## src/rtl/s2p_deser.sv

```systemverilog
// s2p_deser: parametrised serial-to-parallel deserializer with valid/ack handshake and overrun flag
module s2p_deser #(
    parameter int WIDTH = 8,
    parameter bit MSB_FIRST = 1'b0,
    localparam int CW = (WIDTH > 2) ? $clog2(WIDTH) : 1
) (
    input  logic             CLK,
    input  logic             CLR_N,
    input  logic             EN,
    input  logic             D,
    input  logic             SYNC,
    input  logic             ACK,
    input  logic             OVR_CLR,
    output logic [WIDTH-1:0] Q,
    output logic             DR,
    output logic             OVR,
    output logic [CW-1:0]    BIT_CNT
);

    logic [WIDTH-1:0] sr;
    logic [WIDTH-1:0] sr_nx;
    logic             last;
    logic             done;

    // the word including the bit sampled this edge; bits older than a word fall off the end
    assign sr_nx = MSB_FIRST ? {sr[WIDTH-2:0], D} : {D, sr[WIDTH-1:1]};
    assign last  = BIT_CNT == CW'(WIDTH - 1);
    assign done  = EN && !SYNC && last;

    // shift register and bit counter; SYNC restarts the count, optionally with D as first bit
    always_ff @(posedge CLK or negedge CLR_N) begin
        if (!CLR_N) begin
            sr      <= '0;
            BIT_CNT <= '0;
        end else begin
            if (EN) sr <= sr_nx;
            if (SYNC) BIT_CNT <= EN ? CW'(1) : '0;
            else if (EN) BIT_CNT <= last ? '0 : BIT_CNT + CW'(1);
        end
    end

    // output word register with handshake; a word arriving while an old one is unacknowledged is dropped
    always_ff @(posedge CLK or negedge CLR_N) begin
        if (!CLR_N) begin
            Q   <= '0;
            DR  <= 1'b0;
            OVR <= 1'b0;
        end else begin
            if (done && (!DR || ACK)) Q <= sr_nx;
            DR  <= done || (DR && !ACK);
            OVR <= (done && DR && !ACK) || (OVR && !OVR_CLR);
        end
    end

endmodule

```

## config.mk

```make
export PLATFORM = ihp-sg13g2
export DESIGN_NAME = s2p_deser
export DESIGN_NICKNAME = d
export VERILOG_FILES = /design/src/rtl/s2p_deser.sv
export SDC_FILE = /design/constraint.sdc
export NUM_CORES = 1
export LEC_CHECK = 0
export ABC_AREA = 1
export BUFFER_PORTS_ARGS = -buffer_cell sg13g2_buf_2
export CORE_AREA = 35 35 98 101
export CTS_BUF_LIST = sg13g2_buf_16
export DETAILED_ROUTE_END_ITERATION = 10
export DIE_AREA = 0 0 133 136
export GPL_TIMING_DRIVEN = 0
export HOLD_SLACK_MARGIN = 0.15
export PLACE_DENSITY = 0.59
export SLEW_MARGIN = 25
export SYNTH_ARGS = -nofsm -noshare
export SYNTH_HDL_FRONTEND = slang
export SYNTH_SLANG_ARGS = --single-unit
```

## constraint.sdc

```tcl
create_clock -name CLK -period 1.9 [get_ports CLK]
set_clock_uncertainty 0.1 [all_clocks]
set_input_delay 0.19 -clock CLK [delete_from_list [all_inputs] [get_ports CLK]]
set_output_delay 0.19 -clock CLK [all_outputs]
set_load 0.01 [all_outputs]
```

==> metrics list <==
* Status: completed
- In this run the mean area of a mapped cell was 19.5 um^2.
* Largest driver fanout on the critical path: 8
- At the end of routability-driven placement, the weighted congestion stood at 0.497.
- Metal4 WL: 64 um
- Post-Syn Nets: 85
- Setup slack on the worst reg-to-reg path comes out at 820 ps.
* CTS Buf Count: 5
- WP data required: 1810 ps
- Ant diodes: 0
- After layout, the minimum clock period comes to 1080 ps.
- The initial utilization of the core area, before any placement, comes to 40.0%.
* Core area: 3800 um^2
* RSZ-0062 raised after global routing: false
- Summed over all cells, the static leakage comes to 126 nW.
- The tree is rooted in a buf_16.
- 1st-pass router iterations: 4
* Number of placed I/O pins: 20
* Path type of the worst setup path: flop to flop
- Entering global routing, the biggest net connects 9 pins.
- At the worst endpoint, the arrival time is 990 ps.
- Floorplan die width: 133 um
- Per report_power, the sequential group accounts for 53.0% of the total.
- For hold timing, the worst endpoint is Q[6]$_DFFE_PN0P_.
* Post-synthesis cell type count: 16
- F_max: 924 MHz
- Once the clock tree was built, the resizer swapped 0 gates to a different size.
- After clock tree synthesis, the flow added hold-fix buffers numbering 2.
- After filler insertion, the fill cell instance count of the layout stands at 216.
- The endpoint identified for the worst register-to-register timing path is Q[3]$_DFFE_PN0P_.
- Post-Synthesis Cell Area: 1520 um^2
* Global route total overflow: 0
* Worst IR drop on VDD: 2290 uV
- In the routed layout, each cell is associated on average with a via count of 5.65.
* Kind of start point of the critical path: flop
* Final count of pins violating max slew: 0
* Well-Tap Cells: 0
- In this run the most critical hold path is launched from Q[6]$_DFFE_PN0P_.
* Starting DRT DRC Count: 34
* Area fraction of the dominant cell type after synthesis: 64.4%
- After detailed routing, the Metal3 layer carries 1.23 mm of wire.
* Post-CTS clock slew at the launch and capture registers of the worst setup and hold paths: 20 ps
- Routed Wire Length: 2.93 mm
* Worst relative slew slack: 91.1%
- Leading register cell type out of synthesis: dfrbpq_1
* Area delta synth->final: 31.7%
* Total negative setup slack: 0 ps
- Once layout is complete, the utilization of the core stands at 52.7%.
* Antenna violations before repair: 0
- Worst-skew pair later-pin latency: 130 ps
- Number of buffers inserted to repair setup after CTS: 0
- Counting instances, the worst hold path has a depth of 2.
- Ratio of cells with drive above 1 in the final layout: 26.1%
- In this run the power spent charging and discharging nets is 0.194 mW.
- Portion of total power attributed to combinational logic: 7.7%
* Flip-flop and latch count after synthesis: 20
- Number of placed instances with taps included: 104
- In the post-synthesis netlist, the biggest area contributors are dfrbpq_1, nand2_1, mux2_1.
* Most instantiated cells after synthesis: dfrbpq_1, nand2_1, nand4_1
- The die is 136 um tall.
* Worst reg2reg startpoint: BIT_CNT[0]$_DFFE_PN0P_
- After detailed routing, the average wire length per cell comes to 26.4 um.
- Count of endpoints failing hold in the final timing report: 0
- The worst path uses 57.0% of the clock period.
* Post-route antenna net violation count: 0
- The path class of the tightest hold or removal check is flop to flop.
- The clock passes through at most 2 buffers.
- Instance count of the mapped netlist: 78
- The routed layout has 627 vias.
* Via count of the first global-routing pass: 679
- Number of levels the H-tree was split into: 2
- The clock net in this run drives a total of 20 sinks.
- Ys Warns: 1
- Internal power: 1.09 mW
- Post-route DRC violation count: 0
- The detailed router put a total of 1.64 mm of wire on Metal2.
* Count of buffers from port buffering: 19
- Sequential-to-total area share from yosys stat: 64.4%
- Net count, final: 120
- Power density over cell area: 641 nW/um^2
- First-pass GRT wire length: 4.44 mm
- All-layer global routing usage: 2.35%
* Final instance count without filler cells: 111
* Total of max-cap violations: 0
- dfrbpq_1 takes more of the synthesized area than any other cell.
- Setup violators final: 0
* Worst Reg-to-Reg Cells: 7
- The die covers 18,100 um^2.
- Measured slew at the worst slew-check pin: 224 ps
- Fraction of power consumed by the clock network: 39.3%
- Detailed placer's ending HPWL: 2.39 mm
- TritonCTS built the clock tree.
- Endpoint kind of the worst setup timing path: flop
- Std cell rows: 16
- Max-fanout violation count: 0
- Switching power as a share of total power: 15.1%
[placed cells by master, fill, tap and decap left out, drive strengths merged]
cell type / n
nand2: 22
inv: 5
xnor2: 1
dfrbpq: 20
nor2b: 1
nor2: 3
nand3: 1
mux2: 5
nand4: 8
dlygate4sd3: 2
nand2b: 1
a21oi: 4
buf: 35
o21ai: 3
[state kept, by name, indices dropped and copies added, names as in the netlist]
signal / count
Q: 8
sr: 7
DR: 1
BIT_CNT: 3
OVR: 1
[kinds of logic after synthesis]
group	count (synthesis)	share of synthesized area, %
AO/OA/AOI/OAI	7	4.18
buffers and inverters	9	4.30
AND/OR/NAND/NOR	36	20.2
flip-flops	20	64.4
multiplexers	5	5.97
XOR/XNOR	1	0.955
[power groups by stage]
stage / Combinational [mW] / Sequential, mW / Clock [mW]
after floorplan: 0.0435 / 0.686 / 0
after global placement: 0.0951 / 0.683 / 0
after detailed placement: 0.100 / 0.686 / 0
after CTS: 0.103 / 0.683 / 0.511
after global routing: 0.110 / 0.686 / 0.527
final: 0.0986 / 0.681 / 0.505
[worst max-delay path: stages (launching register included)]
cell	delay, ps
dfrbpq_1	220
nand2_2	90
nor2b_2	90
buf_1	170
nand3_1	100
buf_4	120
nand2_1	40
nand2_1	50
[how the worst max path moves through the flow]
| stage | slack (ps) | start | cells past startpoint | end |
|---|---|---|---|---|
| after floorplan | 990 | BIT_CNT[0]$_DFFE_PN0P_ | 6 | Q[0]$_DFFE_PN0P_ |
| after global placement | 930 | EN | 6 | Q[2]$_DFFE_PN0P_ |
| after detailed placement | 790 | EN | 7 | Q[4]$_DFFE_PN0P_ |
| after CTS | 820 | BIT_CNT[0]$_DFFE_PN0P_ | 7 | Q[3]$_DFFE_PN0P_ |
| after global routing | 740 | BIT_CNT[0]$_DFFE_PN0P_ | 7 | Q[3]$_DFFE_PN0P_ |
| final | 820 | BIT_CNT[0]$_DFFE_PN0P_ | 7 | Q[3]$_DFFE_PN0P_ |
[metrics by stage]
step / hold slack [ps] / area, um^2 / setup slack [ps] / total power, mW
2_1_floorplan: 178 / 1520 / 995 / 0.730
3_3_place_gp: 175 / 1690 / 930 / 0.778
3_5_place_dp: 178 / 1740 / 793 / 0.786
4_1_cts: 184 / 2000 / 819 / 1.30
5_1_grt: 197 / 2000 / 743 / 1.32
6_report: 180 / 2000 / 818 / 1.28
[layer usage]
metal	GRT usage [%]	share of wire (%)	vias to the layer above
Metal3	3.54	42	13
Metal5	0	0	-
Metal2	6.16	56	269
Metal4	0	2.2	0
Metal1	-	-	345
[cell type report]
class | instances | area [um^2] | area share, %
clock buffer | 5 | 227 | 11.3
inverter | 5 | 27.2 | 1.36
timing repair buffer | 28 | 256 | 12.8
sequential | 20 | 980 | 48.9
multi-input combinational | 49 | 475 | 23.7
buffer | 4 | 38.1 | 1.90
(Power assumes the default switching activity.)
